This run uses the ASAP7 PDK with modified .lib files. The gates' delay, capacitance and power values were changed, so the results differ from those of the original ASAP7. The other PDK files (.lef, .gds, wire RC) are unchanged.

`src/rtl/counter_issue_ctrl_pkg.sv`:
```
// Shared types for the counter issue controller: FSM states, count width, table entry.
// No logic; no latency.
// No flow control.
package counter_issue_ctrl_pkg;

    localparam int CNT_W    = 5;
    // Entry select field is sized for up to 16 PEs; narrower arrays zero-extend.
    localparam int PE_SEL_W = 4;

    typedef enum logic [2:0] {
        ST_IDLE,
        ST_ISSUE,
        ST_ARM,
        ST_WAIT,
        ST_DONE
    } state_t;

    typedef struct packed {
        logic [PE_SEL_W-1:0] pe_sel;
        logic [CNT_W-1:0]    count;
    } entry_t;

endpackage

```
`src/rtl/counter_issue_ctrl_table.sv`:
```
// Schedule table: DEPTH entries, one synchronous write port, one async read port.
// Write visible the cycle after the strobe; read is combinational.
// No flow control; writes are accepted whenever the strobe is high.
module counter_issue_ctrl_table
    import counter_issue_ctrl_pkg::*;
#(
    parameter int DEPTH = 8,
    parameter int AW    = 3
)(
    input  logic          Clk,
    input  logic          Reset,
    input  logic          wr_en,
    input  logic [AW-1:0] wr_addr,
    input  entry_t        wr_dat,
    input  logic [AW-1:0] rd_addr,
    output entry_t        rd_dat
);

    entry_t mem [DEPTH];

    always_ff @(posedge Clk) begin
        if (Reset) begin
            for (int i = 0; i < DEPTH; i++) begin
                mem[i] <= '0;
            end
        end else if (wr_en) begin
            mem[wr_addr] <= wr_dat;
        end
    end

    assign rd_dat = mem[rd_addr];

endmodule

```
`src/rtl/counter_issue_ctrl.sv`:
```
// Walks a schedule table, loading one counter_pe at a time and waiting for its expiry flag.
// Issue-to-issue is count+2 cycles; a load strobe is held while the array is stalled.
// Global stall freezes ISSUE/ARM/WAIT; a watchdog aborts a run whose target never expires.
module counter_issue_ctrl
    import counter_issue_ctrl_pkg::*;
#(
    parameter int  N_PE     = 4,
    parameter int  DEPTH    = 8,
    parameter int  WD_LIMIT = 40,
    localparam int AW       = (DEPTH > 1) ? $clog2(DEPTH) : 1,
    localparam int PSW      = (N_PE > 1) ? $clog2(N_PE) : 1
)(
    input  logic             Clk,
    input  logic             Reset,
    input  logic             Global_Stall_I,
    input  logic             Cfg_We_I,
    input  logic [AW-1:0]    Cfg_Addr_I,
    input  logic [PSW+4:0]   Cfg_Data_I,
    input  logic [AW:0]      Num_Entries_I,
    input  logic             Start_I,
    input  logic             Err_Clr_I,
    input  logic [N_PE-1:0]  Clock_Gate_En_I,
    output logic [N_PE-1:0]  Counter_En_O,
    output logic [CNT_W-1:0] Data_Out_O,
    output logic             Busy_O,
    output logic             Done_O,
    output logic             Err_O
);

    localparam logic [AW:0] DEPTH_V = (AW + 1)'(DEPTH);
    localparam logic [5:0]  WD_LIM  = 6'(WD_LIMIT);

    state_t      state;
    logic [AW:0] num_ent;
    logic [AW:0] idx;
    logic [AW:0] idx_inc;
    logic [5:0]  wd;
    logic [5:0]  wd_inc;
    logic        err;

    entry_t          cfg_entry;
    entry_t          cur;
    logic            tbl_we;
    logic [N_PE-1:0] cur_onehot;
    logic            target_flag;
    logic            cfg_err;
    logic            start_err;
    logic            wd_expire;
    logic            err_set;

    always_comb begin
        cfg_entry        = '0;
        cfg_entry.pe_sel = PE_SEL_W'(Cfg_Data_I[CNT_W +: PSW]);
        cfg_entry.count  = Cfg_Data_I[CNT_W-1:0];
    end

    // A zero count would make counter_pe wrap, so such writes are dropped and flagged.
    assign tbl_we  = Cfg_We_I && (state == ST_IDLE) && (cfg_entry.count != '0);
    assign cfg_err = Cfg_We_I && ((state != ST_IDLE) || (cfg_entry.count == '0));

    counter_issue_ctrl_table #(
        .DEPTH (DEPTH),
        .AW    (AW)
    ) u_table (
        .Clk     (Clk),
        .Reset   (Reset),
        .wr_en   (tbl_we),
        .wr_addr (Cfg_Addr_I),
        .wr_dat  (cfg_entry),
        .rd_addr (idx[AW-1:0]),
        .rd_dat  (cur)
    );

    assign cur_onehot  = N_PE'(1) << cur.pe_sel;
    assign target_flag = |(Clock_Gate_En_I & cur_onehot);
    assign idx_inc     = idx + 1'b1;
    assign wd_inc      = wd + 1'b1;

    assign start_err = (state == ST_IDLE) && Start_I && (Num_Entries_I > DEPTH_V);
    assign wd_expire = (state == ST_WAIT) && !Global_Stall_I && !target_flag && (wd_inc == WD_LIM);
    assign err_set   = cfg_err || start_err || wd_expire;

    always_ff @(posedge Clk) begin
        if (Reset) begin
            state   <= ST_IDLE;
            num_ent <= '0;
            idx     <= '0;
            wd      <= '0;
            err     <= 1'b0;
        end else begin
            if (err_set) begin
                err <= 1'b1;
            end else if (Err_Clr_I) begin
                err <= 1'b0;
            end

            case (state)
                ST_IDLE: begin
                    if (Start_I) begin
                        if (Num_Entries_I == '0) begin
                            state <= ST_DONE;
                        end else if (Num_Entries_I <= DEPTH_V) begin
                            num_ent <= Num_Entries_I;
                            idx     <= '0;
                            state   <= ST_ISSUE;
                        end
                    end
                end
                ST_ISSUE: begin
                    if (!Global_Stall_I) begin
                        state <= ST_ARM;
                    end
                end
                // The target still shows its stale flag this cycle, so it is not looked at.
                ST_ARM: begin
                    if (!Global_Stall_I) begin
                        wd    <= '0;
                        state <= ST_WAIT;
                    end
                end
                ST_WAIT: begin
                    if (!Global_Stall_I) begin
                        if (target_flag) begin
                            idx   <= idx_inc;
                            state <= (idx_inc == num_ent) ? ST_DONE : ST_ISSUE;
                        end else begin
                            wd <= wd_inc;
                            if (wd_expire) begin
                                state <= ST_IDLE;
                            end
                        end
                    end
                end
                ST_DONE: begin
                    state <= ST_IDLE;
                end
                default: begin
                    state <= ST_IDLE;
                end
            endcase
        end
    end

    assign Counter_En_O = (state == ST_ISSUE) ? cur_onehot : '0;
    assign Data_Out_O   = (state == ST_ISSUE) ? cur.count : '0;
    assign Busy_O       = (state != ST_IDLE);
    assign Done_O       = (state == ST_DONE);
    assign Err_O        = err;

endmodule

```
`config.mk`:
```
export PLATFORM = asap7
export DESIGN_NAME = counter_issue_ctrl
export DESIGN_NICKNAME = d
export VERILOG_FILES = /design/src/rtl/counter_issue_ctrl_pkg.sv /design/src/rtl/counter_issue_ctrl_table.sv /design/src/rtl/counter_issue_ctrl.sv
export SDC_FILE = /design/constraint.sdc
export NUM_CORES = 1
export LEC_CHECK = 0
export BUFFER_PORTS_ARGS = -buffer_cell BUFx2_ASAP7_75t_R
export CORE_MARGIN = 1
export CORE_UTILIZATION = 40
export CORNER = TC
export CTS_CLUSTER_DIAMETER = 10
export DETAILED_ROUTE_END_ITERATION = 16
export HOLD_SLACK_MARGIN = 10.0
export PLACE_DENSITY = 0.66
export SLEW_MARGIN = 20
export SYNTH_ARGS = -nofsm -noshare
export SYNTH_HDL_FRONTEND = slang
export SYNTH_SLANG_ARGS = --single-unit
export TC_NLDM_LIB_FILES = /design/modified/asap7sc7p5t_AO_RVT_TT_nldm_211120.lib /design/modified/asap7sc7p5t_INVBUF_RVT_TT_nldm_220122.lib /design/modified/asap7sc7p5t_OA_RVT_TT_nldm_211120.lib /design/modified/asap7sc7p5t_SIMPLE_RVT_TT_nldm_211120.lib /design/modified/asap7sc7p5t_SEQ_RVT_TT_nldm_220123.lib
```
`constraint.sdc`:
```
# times in ps, capacitances in fF
create_clock -name Clk -period 1760 [get_ports Clk]
set_clock_uncertainty 20 [all_clocks]
set_input_delay 264 -clock Clk [delete_from_list [all_inputs] [get_ports Clk]]
set_output_delay 264 -clock Clk [all_outputs]
set_load 1 [all_outputs]
```
`asap7_excerpts/config.mk`:
```
# Some lines of asap7/config.mk
# The design's config.mk overrides what is set with ?=.
export DONT_USE_CELLS          = *x1p*_ASAP7* *xp*_ASAP7*
export DONT_USE_CELLS          += SDF* ICG*
export MIN_ROUTING_LAYER       ?= M2
export MIN_CLK_ROUTING_LAYER   ?= M4
export MAX_ROUTING_LAYER       ?= M7
```
`asap7_excerpts/tech.lef`:
```
# Some lines of asap7/lef/asap7_tech_1x_201209.lef
LAYER M1
  TYPE ROUTING ;
  DIRECTION VERTICAL ;
  PITCH 0.036 ;
  WIDTH 0.018 ;
END M1
LAYER M2
  TYPE ROUTING ;
  DIRECTION HORIZONTAL ;
  WIDTH 0.018 ;
  PITCH 0.045 0.036 ;
END M2
LAYER M3
  TYPE ROUTING ;
  DIRECTION VERTICAL ;
  PITCH 0.036 ;
  WIDTH 0.018 ;
END M3
LAYER M4
  TYPE ROUTING ;
  DIRECTION HORIZONTAL ;
  PITCH 0.048 ;
  WIDTH 0.024 ;
END M4
LAYER M5
  TYPE ROUTING ;
  DIRECTION VERTICAL ;
  PITCH 0.048 ;
  WIDTH 0.024 ;
END M5
LAYER M6
  TYPE ROUTING ;
  DIRECTION HORIZONTAL ;
  PITCH 0.064 ;
  WIDTH 0.032 ;
END M6
LAYER M7
  TYPE ROUTING ;
  DIRECTION VERTICAL ;
  PITCH 0.064 ;
  WIDTH 0.032 ;
  TYPE ROUTING ;
  DIRECTION VERTICAL ;
END M7
# Some lines of asap7/lef/asap7sc7p5t_28_R_1x_220121a.lef
SITE asap7sc7p5t
  CLASS CORE ;
  SIZE 0.054 BY 0.270 ;
END asap7sc7p5t
```
`asap7_excerpts/setRC.tcl`:
```
# Some lines of asap7/setRC.tcl
# kohm/um and fF/um, for estimates until the routed wires are extracted.
set_layer_rc -layer M2 -resistance 4.62311E-02 -capacitance 1.84542E-01
set_layer_rc -layer M3 -resistance 3.63251E-02 -capacitance 1.53955E-01
set_layer_rc -layer M4 -resistance 2.03083E-02 -capacitance 1.89434E-01
set_layer_rc -layer M5 -resistance 1.93005E-02 -capacitance 1.71593E-01
set_layer_rc -layer M6 -resistance 1.18619E-02 -capacitance 1.76146E-01
set_layer_rc -layer M7 -resistance 1.25311E-02 -capacitance 1.47030E-01
set_wire_rc -signal -resistance 3.23151E-02 -capacitance 1.73323E-01
set_wire_rc -clock -resistance 5.13971E-02 -capacitance 1.44549E-01
```
`asap7_excerpts/modified/cells.lib`:
```
/* modified .lib: these are not the original PDK's values */
/* An excerpt, not the whole library; the values are the modified ones that the flow read. It holds,
   for a selection of cell families, the type with the most instances after synthesis (run 1). It
   also covers part of the worst setup path after layout (run 1). Delay tables are given for some
   arcs of that path, cut to the rows and columns near its slews and loads. Where several tables fit
   an arc's edges, the slowest sets its delay; tables that set no delay on this path are left out.
   Further tables are examples, with their first few index points only. Units and nominal
   conditions, the same in each file, are given once. Everything else is left out. */
/* /design/modified/asap7sc7p5t_AO_RVT_TT_nldm_211120.lib (modified) */
library (asap7sc7p5t_AO_RVT_TT_nldm_211120) {
  delay_model : table_lookup;
  capacitive_load_unit (1,ff);
  leakage_power_unit : "1pW";
  time_unit : "1ps";
  voltage_unit : "1V";
  nom_voltage : 0.7;
  lu_table_template (delay_template_7x7_x1) {
    variable_1 : input_net_transition;
    variable_2 : total_output_net_capacitance;
  }
  cell (AOI211x1_ASAP7_75t_R) {
    area : 0.17496;
    pin (Y) {
      direction : output;
      function : "(!A1 * !B * !C) + (!A2 * !B * !C)";
      timing () {
        related_pin : "B";
        timing_sense : negative_unate;
        timing_type : combinational;
        when : "(!A1 * A2 * !C)";
        cell_fall (delay_template_7x7_x1) {
          index_1 ("10, 20, 40");
          index_2 ("5.76, 11.52");
          values ( \
            "35.827, 61.0798", \
            "40.5262, 65.8818", \
            "50.2633, 75.6814" \
          );
        }
      }
    }
    pin (A1) {
      direction : input;
      capacitance : 1.01848;
      rise_capacitance : 1.00857;
      fall_capacitance : 1.01848;
    }
    pin (A2) {
      direction : input;
      capacitance : 1.12227;
      rise_capacitance : 1.1027;
      fall_capacitance : 1.12227;
    }
    pin (B) {
      direction : input;
      capacitance : 1.09203;
      rise_capacitance : 1.07503;
      fall_capacitance : 1.09203;
    }
    pin (C) {
      direction : input;
      capacitance : 1.1956;
      rise_capacitance : 1.1956;
      fall_capacitance : 1.19475;
    }
  }
  cell (AOI21x1_ASAP7_75t_R) {
    area : 0.11664;
    leakage_power () {
      value : 137.116;
    }
    pin (Y) {
      direction : output;
      function : "(!A1 * !B) + (!A2 * !B)";
    }
    pin (A1) {
      direction : input;
      capacitance : 1.37952;
      rise_capacitance : 1.36255;
      fall_capacitance : 1.37952;
    }
    pin (A2) {
      direction : input;
      capacitance : 1.19448;
      rise_capacitance : 1.19448;
      fall_capacitance : 1.19346;
    }
    pin (B) {
      direction : input;
      capacitance : 1.40662;
      rise_capacitance : 1.40662;
      fall_capacitance : 1.40418;
    }
  }
}
/* /design/modified/asap7sc7p5t_INVBUF_RVT_TT_nldm_220122.lib (modified) */
library (asap7sc7p5t_INVBUF_RVT_TT_nldm_211120) {
  lu_table_template (delay_template_7x7_x1) {
    variable_1 : input_net_transition;
    variable_2 : total_output_net_capacitance;
  }
  cell (BUFx10_ASAP7_75t_R) {
    area : 0.20412;
    pin (Y) {
      direction : output;
      function : "A";
      timing () {
        related_pin : "A";
        timing_sense : positive_unate;
        timing_type : combinational;
        cell_rise (delay_template_7x7_x1) {
          index_1 ("40, 80, 160");
          index_2 ("11.52, 23.04");
          values ( \
            "68.4562, 79.0874", \
            "86.1222, 97.1401", \
            "110.336, 121.81" \
          );
        }
      }
    }
    pin (A) {
      direction : input;
      capacitance : 1.31556;
      rise_capacitance : 1.31556;
      fall_capacitance : 1.31534;
    }
  }
  cell (BUFx2_ASAP7_75t_R) {
    area : 0.0729;
    leakage_power () {
      value : 113.234;
    }
    pin (Y) {
      direction : output;
      function : "A";
    }
    pin (A) {
      direction : input;
      capacitance : 0.582364;
      rise_capacitance : 0.582364;
      fall_capacitance : 0.582311;
    }
  }
  cell (INVx1_ASAP7_75t_R) {
    area : 0.04374;
    leakage_power () {
      value : 68.5528;
    }
    pin (Y) {
      direction : output;
      function : "!A";
    }
    pin (A) {
      direction : input;
      capacitance : 0.781109;
      rise_capacitance : 0.781109;
      fall_capacitance : 0.780755;
    }
  }
  cell (INVx2_ASAP7_75t_R) {
    area : 0.05832;
    pin (Y) {
      direction : output;
      function : "!A";
      timing () {
        related_pin : "A";
        timing_sense : negative_unate;
        timing_type : combinational;
        cell_fall (delay_template_7x7_x1) {
          index_1 ("20, 40, 80");
          index_2 ("5.76, 11.52");
          values ( \
            "27.7033, 41.9665", \
            "37.0742, 53.1875", \
            "49.94, 71.5581" \
          );
        }
      }
    }
    pin (A) {
      direction : input;
      capacitance : 1.50294;
      rise_capacitance : 1.50294;
      fall_capacitance : 1.50143;
    }
  }
}
/* /design/modified/asap7sc7p5t_OA_RVT_TT_nldm_211120.lib (modified) */
library (asap7sc7p5t_OA_RVT_TT_nldm_211120) {
  lu_table_template (delay_template_7x7_x1) {
    variable_1 : input_net_transition;
    variable_2 : total_output_net_capacitance;
  }
  power_lut_template (power_template_7x7_x1) {
    variable_1 : input_transition_time;
    variable_2 : total_output_net_capacitance;
  }
  cell (OA211x2_ASAP7_75t_R) {
    area : 0.11664;
    pin (Y) {
      direction : output;
      function : "(A1 * B * C) + (A2 * B * C)";
      timing () {
        related_pin : "C";
        timing_sense : positive_unate;
        timing_type : combinational;
        when : "(A1 * A2 * B)";
        cell_fall (delay_template_7x7_x1) {
          index_1 ("80, 160");
          index_2 ("1.44, 2.88");
          values ( \
            "118.569, 126.217", \
            "160.023, 168.526" \
          );
        }
      }
    }
    pin (A1) {
      direction : input;
      capacitance : 0.58571;
      rise_capacitance : 0.579748;
      fall_capacitance : 0.58571;
    }
    pin (A2) {
      direction : input;
      capacitance : 0.62029;
      rise_capacitance : 0.619981;
      fall_capacitance : 0.62029;
    }
    pin (B) {
      direction : input;
      capacitance : 0.472574;
      rise_capacitance : 0.472574;
      fall_capacitance : 0.465059;
    }
    pin (C) {
      direction : input;
      capacitance : 0.485345;
      rise_capacitance : 0.485345;
      fall_capacitance : 0.475027;
    }
  }
  cell (OA21x2_ASAP7_75t_R) {
    area : 0.10206;
    leakage_power () {
      value : 282.737;
    }
    pin (Y) {
      direction : output;
      function : "(A1 * B) + (A2 * B)";
      internal_power () {
        related_pin : "B";
        when : "(!A1 * A2)";
        rise_power (power_template_7x7_x1) {
          index_1 ("5, 10, 20");
          index_2 ("1.44, 2.88");
          values ( \
            "0.211107, 0.221309", \
            "0.206607, 0.216501", \
            "0.201521, 0.206101" \
          );
        }
      }
    }
    pin (A1) {
      direction : input;
      capacitance : 0.665621;
      rise_capacitance : 0.656574;
      fall_capacitance : 0.665621;
    }
    pin (A2) {
      direction : input;
      capacitance : 0.701869;
      rise_capacitance : 0.700709;
      fall_capacitance : 0.701869;
    }
    pin (B) {
      direction : input;
      capacitance : 0.687185;
      rise_capacitance : 0.687185;
      fall_capacitance : 0.678133;
    }
  }
}
/* /design/modified/asap7sc7p5t_SIMPLE_RVT_TT_nldm_211120.lib (modified) */
library (asap7sc7p5t_SIMPLE_RVT_TT_nldm_211120) {
  lu_table_template (delay_template_7x7_x1) {
    variable_1 : input_net_transition;
    variable_2 : total_output_net_capacitance;
  }
  power_lut_template (power_template_7x7_x1) {
    variable_1 : input_transition_time;
    variable_2 : total_output_net_capacitance;
  }
  cell (AND3x1_ASAP7_75t_R) {
    area : 0.08748;
    leakage_power () {
      value : 80.608;
    }
    pin (Y) {
      direction : output;
      function : "(A * B * C)";
      timing () {
        related_pin : "A";
        timing_sense : positive_unate;
        timing_type : combinational;
        cell_rise (delay_template_7x7_x1) {
          index_1 ("5, 10, 20");
          index_2 ("0.72, 1.44, 2.88");
          values ( \
            "25.6267, 30.0522, 37.6204", \
            "27.1428, 31.6236, 39.1049", \
            "30.4962, 34.8481, 42.4031" \
          );
        }
      }
    }
    pin (A) {
      direction : input;
      capacitance : 0.731296;
      rise_capacitance : 0.730486;
      fall_capacitance : 0.731296;
    }
    pin (B) {
      direction : input;
      capacitance : 0.685739;
      rise_capacitance : 0.685739;
      fall_capacitance : 0.670965;
    }
    pin (C) {
      direction : input;
      capacitance : 0.68484;
      rise_capacitance : 0.68484;
      fall_capacitance : 0.668703;
    }
  }
  cell (NAND2x1_ASAP7_75t_R) {
    area : 0.08748;
    leakage_power () {
      value : 72.9884;
    }
    pin (Y) {
      direction : output;
      function : "(!A) + (!B)";
      timing () {
        related_pin : "B";
        timing_sense : negative_unate;
        timing_type : combinational;
        cell_rise (delay_template_7x7_x1) {
          index_1 ("40, 80");
          index_2 ("0.72, 1.44");
          values ( \
            "28.9747, 36.695", \
            "39.3689, 50.0353" \
          );
        }
      }
      internal_power () {
        related_pin : "B";
        rise_power (power_template_7x7_x1) {
          index_1 ("5, 10");
          index_2 ("0.72, 1.44");
          values ( \
            "0.205529, 0.213704", \
            "0.197443, 0.203849" \
          );
        }
      }
    }
    pin (A) {
      direction : input;
      capacitance : 0.950576;
      rise_capacitance : 0.950576;
      fall_capacitance : 0.915812;
    }
    pin (B) {
      direction : input;
      capacitance : 0.950718;
      rise_capacitance : 0.949289;
      fall_capacitance : 0.950718;
    }
  }
  cell (NOR2x1_ASAP7_75t_R) {
    area : 0.08748;
    leakage_power () {
      value : 81.2422;
    }
    pin (Y) {
      direction : output;
      function : "(!A * !B)";
      timing () {
        related_pin : "A";
        timing_sense : negative_unate;
        timing_type : combinational;
        cell_rise (delay_template_7x7_x1) {
          index_1 ("5, 10, 20");
          index_2 ("0.72, 1.44");
          values ( \
            "10.3507, 13.4797", \
            "12.0276, 15.1813", \
            "14.69, 18.1993" \
          );
        }
      }
    }
    pin (A) {
      direction : input;
      capacitance : 1.29175;
      rise_capacitance : 1.24323;
      fall_capacitance : 1.29175;
    }
    pin (B) {
      direction : input;
      capacitance : 1.31216;
      rise_capacitance : 1.31216;
      fall_capacitance : 1.30898;
    }
  }
  cell (OR3x1_ASAP7_75t_R) {
    area : 0.08748;
    leakage_power () {
      value : 171.889;
    }
    pin (Y) {
      direction : output;
      function : "(A) + (B) + (C)";
      timing () {
        related_pin : "A";
        timing_sense : positive_unate;
        timing_type : combinational;
        cell_rise (delay_template_7x7_x1) {
          index_1 ("5, 10, 20");
          index_2 ("0.72, 1.44, 2.88");
          values ( \
            "18.4935, 22.7473, 30.8312", \
            "20.8228, 25.0685, 33.1651", \
            "24.819, 29.075, 37.1806" \
          );
        }
      }
    }
    pin (A) {
      direction : input;
      capacitance : 0.520528;
      rise_capacitance : 0.520528;
      fall_capacitance : 0.518683;
    }
    pin (B) {
      direction : input;
      capacitance : 0.486695;
      rise_capacitance : 0.476734;
      fall_capacitance : 0.486695;
    }
    pin (C) {
      direction : input;
      capacitance : 0.486946;
      rise_capacitance : 0.476056;
      fall_capacitance : 0.486946;
    }
  }
  cell (XOR2x2_ASAP7_75t_R) {
    area : 0.16038;
    leakage_power () {
      value : 315.869;
    }
    pin (Y) {
      direction : output;
      function : "(A * !B) + (!A * B)";
      timing () {
        related_pin : "A";
        timing_sense : positive_unate;
        timing_type : combinational;
        when : "!B";
        cell_rise (delay_template_7x7_x1) {
          index_1 ("5, 10, 20");
          index_2 ("1.44, 2.88");
          values ( \
            "41.2112, 48.2005", \
            "43.3694, 50.3538", \
            "47.371, 54.3229" \
          );
        }
      }
    }
    pin (A) {
      direction : input;
      capacitance : 0.994504;
      rise_capacitance : 0.906279;
      fall_capacitance : 0.994504;
    }
    pin (B) {
      direction : input;
      capacitance : 1.04979;
      rise_capacitance : 1.04979;
      fall_capacitance : 1.04148;
    }
  }
}
/* /design/modified/asap7sc7p5t_SEQ_RVT_TT_nldm_220123.lib (modified) */
library (asap7sc7p5t_SEQ_RVT_TT_nldm_220123) {
  lu_table_template (delay_template_7x7) {
    variable_1 : input_net_transition;
    variable_2 : total_output_net_capacitance;
  }
  power_lut_template (passive_power_template_7x1) {
    variable_1 : input_transition_time;
  }
  cell (DFFHQNx1_ASAP7_75t_R) {
    area : 0.2916;
    leakage_power () {
      value : 190.682;
    }
    pin (QN) {
      direction : output;
      function : "IQN";
    }
    pin (CLK) {
      direction : input;
      capacitance : 0.450999;
      rise_capacitance : 0.450744;
      fall_capacitance : 0.450999;
      internal_power () {
        when : "(!D * !QN)";
        fall_power (passive_power_template_7x1) {
          index_1 ("5, 10");
          values ( \
            "0.70582, 0.701598" \
          );
        }
      }
    }
    pin (D) {
      direction : input;
      capacitance : 0.530881;
      rise_capacitance : 0.530881;
      fall_capacitance : 0.527921;
    }
    ff (IQN,IQNN) {
      clocked_on : "CLK";
      next_state : "!D";
    }
  }
  cell (DFFHQNx2_ASAP7_75t_R) {
    area : 0.30618;
    pin (QN) {
      direction : output;
      function : "IQN";
      timing () {
        related_pin : "CLK";
        timing_sense : non_unate;
        timing_type : rising_edge;
        cell_rise (delay_template_7x7) {
          index_1 ("40, 80");
          index_2 ("5.76, 11.52");
          values ( \
            "85.4917, 100.995", \
            "93.6269, 109.129" \
          );
        }
      }
    }
    pin (CLK) {
      direction : input;
      capacitance : 0.451116;
      rise_capacitance : 0.451116;
      fall_capacitance : 0.45079;
    }
    pin (D) {
      direction : input;
      capacitance : 0.531078;
      rise_capacitance : 0.531078;
      fall_capacitance : 0.52808;
    }
    ff (IQN,IQNN) {
      clocked_on : "CLK";
      next_state : "!D";
    }
  }
}
```
# results with the modified .lib
The excerpt's cells in the synthesized netlist (run 1)
{"cell_type": "DFFHQNx1", "n": 77, "total_area_um2": 22.453}
{"cell_type": "OA21x2", "n": 59, "total_area_um2": 6.022}
{"cell_type": "INVx1", "n": 53, "total_area_um2": 2.318}
{"cell_type": "NAND2x1", "n": 41, "total_area_um2": 3.587}
{"cell_type": "OA211x2", "n": 34, "total_area_um2": 3.966}
{"cell_type": "OR3x1", "n": 26, "total_area_um2": 2.274}
{"cell_type": "AND3x1", "n": 20, "total_area_um2": 1.750}
{"cell_type": "BUFx2", "n": 17, "total_area_um2": 1.239}
{"cell_type": "AOI21x1", "n": 8, "total_area_um2": 0.933}
{"cell_type": "NOR2x1", "n": 8, "total_area_um2": 0.700}
{"cell_type": "XOR2x2", "n": 4, "total_area_um2": 0.642}
{"cell_type": "AOI211x1", "n": 1, "total_area_um2": 0.175}
{"cell_type": "INVx2", "n": 1, "total_area_um2": 0.058}
{"cell_type": "types not in the excerpt (24)", "n": 142, "total_area_um2": 16.286}
{"cell_type": "all cells", "n": 491, "total_area_um2": 62.402}

Slew, load and delay along the final worst setup path (run 1)
Extracted parasitics: loads include the wires, and delays are computed at the effective capacitance, not at the whole load.
{"block": "layout_path_start", "kind": "register to output", "launch_clk_at_ps": 140.0}
{"cell_type": "DFFHQNx2", "arc": "CLK->QN", "edge_in_out": "rise->rise", "wire_delay_in_ps": 0.0, "in_slew_ps": 46.4, "fanout": 13, "output_load_fF": 11.01, "arc_delay_ps": 100.1}
{"cell_type": "BUFx3", "arc": "A->Y", "edge_in_out": "rise->rise", "wire_delay_in_ps": 1.3, "in_slew_ps": 71.3, "fanout": 7, "output_load_fF": 6.73, "arc_delay_ps": 77.9}
{"cell_type": "BUFx10", "arc": "A->Y", "edge_in_out": "rise->rise", "wire_delay_in_ps": 0.9, "in_slew_ps": 51.1, "fanout": 17, "output_load_fF": 15.96, "arc_delay_ps": 76.7}
{"cell_type": "BUFx12", "arc": "A->Y", "edge_in_out": "rise->rise", "wire_delay_in_ps": 3.2, "in_slew_ps": 45.9, "fanout": 18, "output_load_fF": 17.71, "arc_delay_ps": 78.3}
{"cell_type": "INVx2", "arc": "A->Y", "edge_in_out": "rise->fall", "wire_delay_in_ps": 4.7, "in_slew_ps": 48.0, "fanout": 5, "output_load_fF": 6.32, "arc_delay_ps": 41.0}
{"cell_type": "NAND2x1", "arc": "B->Y", "edge_in_out": "fall->rise", "wire_delay_in_ps": 0.5, "in_slew_ps": 49.2, "fanout": 1, "output_load_fF": 0.62, "arc_delay_ps": 30.2}
{"cell_type": "AO33x2", "arc": "A2->Y", "edge_in_out": "rise->rise", "wire_delay_in_ps": 0.0, "in_slew_ps": 31.5, "fanout": 1, "output_load_fF": 1.18, "arc_delay_ps": 48.6}
{"cell_type": "AOI211x1", "arc": "B->Y", "edge_in_out": "rise->fall", "wire_delay_in_ps": 0.1, "in_slew_ps": 20.2, "fanout": 6, "output_load_fF": 6.89, "arc_delay_ps": 44.9}
{"cell_type": "OA211x2", "arc": "C->Y", "edge_in_out": "fall->fall", "wire_delay_in_ps": 1.3, "in_slew_ps": 134.1, "fanout": 1, "output_load_fF": 0.75, "arc_delay_ps": 142.7}
{"cell_type": "BUFx2", "arc": "A->Y", "edge_in_out": "fall->fall", "wire_delay_in_ps": 0.1, "in_slew_ps": 31.0, "fanout": 1, "output_load_fF": 1.31, "arc_delay_ps": 53.8}
{"block": "layout_capture", "arrival_ps": 846.5, "required_ps": 1476.0, "path_slack_ps": 629.5}

# results with the modified .lib
==> results of run 1 <==
-- area by class of cell --
| class | count | area [um^2] |
|---|---|---|
| Tap cell | 90 | 2.62 |
| Clock buffer | 13 | 1.41 |
| Timing Repair Buffer | 41 | 3.65 |
| Sequential cell | 77 | 22.5 |
| Clock inverter | 3 | 0.190 |
| Multi-Input combinational cell | 315 | 33.2 |
| Inverter | 54 | 2.38 |
| Fill cell | 729 | 85.0 |
-- power breakdown --
part / internal, mW / switching (mW)
Combinational: 0.0101 / 0.0101
Clock: 0.0161 / 0.0178
Sequential: 0.0675 / 0.00266
Total: 0.0936 / 0.0305
-- cells by family after synthesis --
logic type | after synthesis | share of synthesized area
buffers and inverters | 99 | 0.109
xor gates and xnor gates | 4 | 0.0103
AOI/OAI and AO/OA | 184 | 0.333
and+or+nand+nor | 127 | 0.188
DFF | 77 | 0.360
-- worst max-delay path, delay by kind of cell, from the launching register on --
kind                   cells  cell delay [ps]
AO/OA/AOI/OAI              3              236
AND/OR/NAND/NOR            1               30
buffers and inverters      5              328
flip-flops                 1              100
-- state kept, by name, summed over array words and instances (netlist names), named ones only --
signal / count
idx: 4
wd: 6
state: 3
Err_O: 1
u_table.mem: 56
num_ent: 4
-- cells in the final DEF, fill, tap and decap left out, types with 9 or more instances in the layout --
cell	n
OR3x1	26
OA211x2	34
AND3x1	20
BUFx4	9
DFFHQNx1	76
OA21x2	59
BUFx2	36
AND2x2	12
NAND2x1	41
INVx1	53
OAI21x1	58
-- per-layer routing --
metal | share of wire | global-route usage
M2 | 0.40 | 0.154
M3 | 0.49 | 0.133
M6 | 0 | 0
M4 | 0.062 | 0.0119
M5 | 0.045 | 0.0301
M7 | 0 | 0
-- worst max path at each step --
stage | start | to | slack, ps | cells past startpoint
6_report | flop | Counter_En_O[2] | 629 | 9
5_1_grt | flop | Counter_En_O[2] | 594 | 9
4_1_cts | flop | Counter_En_O[2] | 652 | 7
3_5_place_dp | flop | Counter_En_O[2] | 811 | 7
3_3_place_gp | flop | Counter_En_O[2] | 818 | 7
2_1_floorplan | Cfg_Data_I[1] | u_table.mem[6][3] | 997 | 10
==> results_dict.tcl, run 1 <==
set metrics [dict create \
    final_cells 593 \
    wl_m4_um 71 \
    syn_inst 491 \
    cts_buffer_depth 2 \
    critical_path_class "flop to primary output" \
    p_total_uw 124 \
    ys_warn_count 1 \
    design_area_um2 65.9 \
    numCtsBuffers 9 \
    arrival_ps 847 \
    avgSynthCellArea_um2 0.127 \
    postRouteAntennaNets 0 \
    critPathCaptureType "primary output" \
    max_freq_mhz 885 \
    crit_fanout 18 \
    hpwl_um 824 \
    cts_setup_buffers 0 \
    antennaDiodeCount 0 \
    finalHoldWorstSlack_ps 80.9 \
    hold_viol_final 0 \
    clock-root-buffer "BUFx4" \
    power_density_nw_per_um2 1890 \
    wl_m3_um 561 \
    async_flop_share 0 \
    reg2reg_to "wd[2]" \
    synth_top_area_frac 0.360 \
    dp_cells 575 \
    grt_pass1_vias 3952 \
    fin_util 0.437 \
    drt_iter0_markers 141 \
    io_pins 36 \
    setup_slack_ps 629 \
    timing.slew.headroom 0.271 \
    setup_violations 0 \
    synth-seq-cells 77 \
    hp-class "flop to flop" \
    grt_pass1_wl_um 1830 \
    peakVddDrop_mv 0.513 \
    clk_latency_ps 140 \
    cp_slowest_cell "OA211x2" \
    grt_start_max_net_pins 41 \
    die_w_um 14.5 \
    synthFlopType "DFFHQNx1" \
    yosys.area.top_type "DFFHQNx1" \
    start_kind "flop" \
    synth_nets 515 \
    cts_hold_buf 0 \
    detailedPlace.worstSlack_ps 811 \
    synth_area_leaders "DFFHQNx1, OAI21x1, OA21x2" \
    finalSetupTns_ps 0 \
    status "completed" \
    syn_area_um2 62.4 \
    dieArea_um2 210 \
    r2r_cells 11 \
    min_from "idx[2]" \
    fin_nets 522 \
    avgViaCountPerCell 7.22 \
    core_um2 151 \
    drive_above_1_share 0.362 \
    cp.required_ps 1476 \
    postCtsResizedCells 0 \
    drt-m2-wl_um 452 \
    htreeDepth 3 \
    clock-sinks 77 \
    power.leakage_nw 77.2 \
    worst_pin_slew_ps 233 \
    wl_per_cell_um 1.92 \
    cpPeakStageDelay_ps 143 \
    synth_cell_types 37 \
    path_cells "BUFx3, BUFx10, BUFx12, INVx2, NAND2x1, AO33x2, AOI211x1, OA211x2, BUFx2" \
    overflow 0 \
    area_growth_pct 5.58 \
    rsz0062_at_grt "false" \
    final.period_utilization 0.642 \
    cap_violations 0 \
    clk_pin_slew_ps 46 \
    whs_path_depth 2 \
    finalCriticalPeriod_ps 1131 \
    yosysSeqAreaShare 0.360 \
    port-buffer-count 35 \
    regToRegSetupSlack_ps 928 \
    first_pass_iters 4 \
    route.detailed.drc 0 \
    netlist_top_cells_count "DFFHQNx1, OA21x2, OAI21x1, INVx1, NAND2x1" \
    routed_wl_um 1140 \
    start_util 0.414 \
    drv_slew 0 \
    dpl_cell_area_um2 63.8 \
    cts_tree "built" \
    vias 4283 \
    rows 45 \
    yosysMostFrequentCell "DFFHQNx1" \
    die_h_um 14.5 \
    place_congestion 0.544 \
    grt_util_all_layers 0.0675 \
]
No activity file was read; power rests on OpenSTA's default activity.
==> run 2, diff against run 1 <==
--- a/config.mk
+++ b/config.mk
@@ -12,7 +12,7 @@
 export CTS_CLUSTER_DIAMETER = 10
 export DETAILED_ROUTE_END_ITERATION = 16
 export HOLD_SLACK_MARGIN = 10.0
-export PLACE_DENSITY = 0.66
+export PLACE_DENSITY = 0.68
 export SLEW_MARGIN = 20
 export SYNTH_ARGS = -nofsm -noshare
 export SYNTH_HDL_FRONTEND = slang
==> constraint.sdc (replaced) <==
# times in ps, capacitances in fF
create_clock -name Clk -period 921 [get_ports Clk]
set_clock_uncertainty 20 [all_clocks]
set_input_delay 138.15 -clock Clk [delete_from_list [all_inputs] [get_ports Clk]]
set_output_delay 138.15 -clock Clk [all_outputs]
set_load 1 [all_outputs]
# results with the modified .lib
==> run 2 against run 1 <==
Against the previous run:
- utilization increased by 0.22 points
- critical path depth down 4
- first-iteration DRC count decreased by 2.1%
- register-to-register slack got worse by 670 ps
- global-route usage increased by 0.063 points
- total power grew 99%
- count of clock-buffer cells in the layout shrank 1
- largest power group unchanged
==> results_dict.tcl, run 2 (synthesized netlist as in run 1, its figures left out) <==
set metrics [dict create \
    status "completed" \
    die_h_um 14.5 \
    design_area_um2 66.2 \
    largest_register "u_table.mem" \
    power.leakage_nw 77.3 \
    first_pass_iters 4 \
    htreeDepth 3 \
    clk_latency_ps 142 \
    clk_pin_slew_ps 51 \
    cp.depth 5 \
    finalCriticalPeriod_ps 859 \
    routed_wl_um 1140 \
    drive_above_1_share 0.359 \
    port-buffer-count 35 \
    path_cells "INVx1, AND2x2, AOI211x1, OA211x2, BUFx2" \
    overflow 0 \
    core_um2 151 \
    final_common_cell "DFFHQNx1" \
    worst_pin_slew_ps 240 \
    cts_tree "built" \
    critPathCaptureType "primary output" \
    postCtsResizedCells 0 \
    fin_nets 520 \
    crit_family "compound AO/OA/AOI/OAI gates" \
    dieArea_um2 210 \
    grt_start_max_net_pins 57 \
    area_growth_pct 6.12 \
    r2r_cells 8 \
    rsz0062_at_grt "false" \
    postRouteAntennaNets 0 \
    finalHoldWorstSlack_ps 28.2 \
    cpPeakStageDelay_ps 146 \
    grt_pass1_wl_um 1850 \
    cts_setup_buffers 0 \
    finalSetupTns_ps 0 \
    max_freq_mhz 1160 \
    start_util 0.414 \
    final_cell_mix "DFFHQNx1, OA21x2, OAI21x1" \
    setup_violations 0 \
    fillers 737 \
    power_density_nw_per_um2 3740 \
    vias 4299 \
    hpwl_um 806 \
    clock-sinks 77 \
    wl_per_cell_um 1.93 \
    route.detailed.drc 0 \
    rows 45 \
    drt_iter0_markers 138 \
    clock-root-buffer "BUFx4" \
    final.period_utilization 0.933 \
    largest_register_ffs 56 \
    antennaDiodeCount 0 \
    io_pins 36 \
    detailedPlace.worstSlack_ps 213 \
    cts_hold_buf 0 \
    peakVddDrop_mv 1.30 \
    place_congestion 0.553 \
    cap_violations 0 \
    hold_viol_final 0 \
    numCtsBuffers 9 \
    timing.critical_path.buf_inv 2 \
    timing.slew.headroom 0.248 \
    whs_path_depth 2 \
    cp_slowest_cell "OA211x2" \
    arrival_ps 701 \
    largestRegisters "u_table.mem (56), wd (6)" \
    setup_slack_ps 62.1 \
    cts_buffer_depth 2 \
    drv_slew 0 \
    dpl_cell_area_um2 63.5 \
    crit_fanout 14 \
    die_w_um 14.5 \
    hp-class "input port to flop" \
    avgViaCountPerCell 7.27 \
    critical_path_class "flop to primary output" \
    grt_util_all_layers 0.0681 \
    p_total_uw 248 \
    cp.required_ps 763 \
    start_kind "flop" \
    grt_pass1_vias 3894 \
]
run 2: final cells by class:
type / count / area (um^2) / share of cell area
Clock inverter: 4 / 0.248 / 0.00374
Timing Repair Buffer: 39 / 3.70 / 0.0559
Inverter: 54 / 2.38 / 0.0359
Sequential cell: 77 / 22.5 / 0.339
Tap cell: 90 / 2.62 / 0.0396
Multi-Input combinational cell: 315 / 33.2 / 0.501
Clock buffer: 12 / 1.63 / 0.0247
run 2: per-stage QoR:
stage           util  instances
2_1_floorplan      -        491
3_3_place_gp   0.421        573
3_5_place_dp   0.421        573
4_1_cts        0.433        589
5_1_grt        0.439        591
6_report       0.439        591
run 2: power by group:
part	switching [mW]	internal (mW)	total, mW
combinational	0.0194	0.0198	0.0393
clock	0.0354	0.0388	0.0743
sequential	0.00506	0.129	0.134
run 2: path summary, 6_finish.rpt:
path | startpoint | endpoint | slack, ps
max | flop | Counter_En_O[2] | 62
min | Reset | flop | 28
max reg2reg | flop | idx[3] | 255
min reg2reg | idx[0] | flop | 73
run 2: metal layers:
| metal | vias to the layer above | global-route usage | routed length [um] |
|---|---|---|---|
| M7 | - | 0 | 0 |
| M6 | 0 | 0 | 4 |
| M5 | 3 | 0.0291 | 53 |
| M4 | 44 | 0.0141 | 61 |
| M3 | 188 | 0.130 | 553 |
| M2 | 2356 | 0.160 | 467 |
| M1 | 1708 | - | - |
run 2: worst register-to-register path: cells and delay by family (launching register included):
kind | cells | stage delay, ps
buf+inv | 1 | 108
compound gates | 3 | 159
flops | 1 | 116
simple gates | 4 | 244
==> run 3, diff against run 2 <==
--- a/config.mk
+++ b/config.mk
@@ -6,6 +6,7 @@
 export NUM_CORES = 1
 export LEC_CHECK = 0
 export BUFFER_PORTS_ARGS = -buffer_cell BUFx2_ASAP7_75t_R
+export CORE_ASPECT_RATIO = 0.7
 export CORE_MARGIN = 1
 export CORE_UTILIZATION = 40
 export CORNER = TC
# results with the modified .lib
==> run 3 against run 2 <==
Against the previous run:
- non-clock buffer count rose by 4
- first-iteration DRC count fell by 31%
- highest routed layer is now M5
- die area rose by 0.38%
- sequential share of layout area rose by 0.41 points
- clock power fell by 14%
- sequential power barely moved
- critical path type unchanged
- worst hold slack improved by 15 ps
==> results_dict.tcl, run 3 (synthesized netlist as in run 1, its figures left out) <==
set metrics [dict create \
    status "completed" \
    antennaDiodeCount 0 \
    final_cell_mix "DFFHQNx1, OA21x2, OAI21x1" \
    rows 38 \
    power.leakage_nw 77.6 \
    postRouteAntennaNets 0 \
    numCtsBuffers 9 \
    clock-root-buffer "BUFx4" \
    largest_register_ffs 56 \
    grt_pass1_vias 3976 \
    core_um2 152 \
    fin_nets 524 \
    final_cells 581 \
    port-buffer-count 35 \
    overflow 0 \
    finalCriticalPeriod_ps 864 \
    worst_pin_slew_ps 246 \
    dpl_cell_area_um2 63.0 \
    die_w_um 16.9 \
    clk_pin_slew_ps 50 \
    crit_fanout 22 \
    design_area_um2 65.4 \
    arrival_ps 706 \
    setup.worst_path.end "Counter_En_O[2]" \
    io_pins 36 \
    drv_slew 0 \
    setup_violations 0 \
    drive_above_1_share 0.364 \
    routed_wl_um 1180 \
    cap_violations 0 \
    vias 4297 \
    hold_viol_final 0 \
    htreeDepth 3 \
    final_common_cell "DFFHQNx1" \
    start_util 0.410 \
    power_density_nw_per_um2 3610 \
    grt_pass1_wl_um 1890 \
    regToRegSetupSlack_ps 229 \
    area_growth_pct 4.86 \
    clock-sinks 77 \
    r2r_cells 10 \
    wl_per_cell_um 2.03 \
    place_congestion 0.536 \
    drt-m2-wl_um 521 \
    largest_register "u_table.mem" \
    start_kind "flop" \
    first_pass_iters 4 \
    reg2reg_to "idx[3]" \
    finalSetupTns_ps 0 \
    grt_util_all_layers 0.0703 \
    fin_util 0.429 \
    drt_iter0_markers 95 \
    route.detailed.drc 0 \
    dp_cells 559 \
    clk_latency_ps 146 \
    cts_buffer_depth 2 \
    cts_setup_buffers 0 \
    cp.required_ps 763 \
    final.period_utilization 0.938 \
    hpwl_um 844 \
    die_h_um 12.5 \
    wl_m3_um 545 \
    cts_hold_buf 0 \
    avgViaCountPerCell 7.40 \
    cts_tree "built" \
    critPathCaptureType "primary output" \
    largestRegisters "u_table.mem (56), wd (6)" \
    max_freq_mhz 1160 \
    dr.max_layer_used "M5" \
    wl_m4_um 71 \
    grt_start_max_net_pins 53 \
    rsz0062_at_grt "false" \
    peakVddDrop_mv 0.994 \
    timing.slew.headroom 0.231 \
    postCtsResizedCells 0 \
    hp-class "input port to flop" \
    critical_path_class "flop to primary output" \
    dieArea_um2 211 \
]
[run 3: cell type report]
type / instances / area, um^2
tap: 76 / 2.22
inverter: 54 / 2.38
fill: 757 / 86.9
timing repair buffer: 43 / 3.66
clock buffer: 10 / 1.09
clock inverter: 6 / 0.452
sequential: 77 / 22.5
multi-input combinational: 315 / 33.2
[run 3: metal layers]
layer,GRT usage,vias up
M7,0,-
M2,0.168,2371
M1,-,1716
M4,0.0197,41
M3,0.133,169
M5,0.0231,0
M6,0,0
[run 3: where the power goes]
group          internal [mW]  switching, mW
Clock                 0.0269         0.0372
Combinational         0.0188         0.0194
Sequential             0.129        0.00501
Total                  0.175         0.0616
[run 3: worst min path at each step]
stage                           from         end  slack (ps)  cells after the start
floorplan                     idx[0]        flop          77                      2
global placement              idx[0]      idx[0]          81                      2
detailed placement            idx[0]      idx[0]          83                      2
CTS                 Num_Entries_I[0]  num_ent[0]          40                      2
global route        Num_Entries_I[0]  num_ent[0]          33                      2
finish              Num_Entries_I[0]  num_ent[0]          43                      2
[run 3: per-stage QoR]
step | worst slack [ps] | power [mW] | hold WS (ps)
after floorplan | 284 | 0.173 | 76.8
after global placement | 180 | 0.178 | 81.3
after detailed placement | 173 | 0.178 | 83.0
after CTS | 10.7 | 0.237 | 39.5
after global routing | 23.7 | 0.242 | 33.1
final | 57.4 | 0.236 | 43.3
[run 3: critical path, cell delays in order, from the launching register on]
cell and delay (ps):
DFFHQNx2 86, BUFx12f 58, BUFx12f 59, INVx2 40, NAND2x1 31, AO33x2 49
AOI211x1 45, OA211x2 137, BUFx2 54
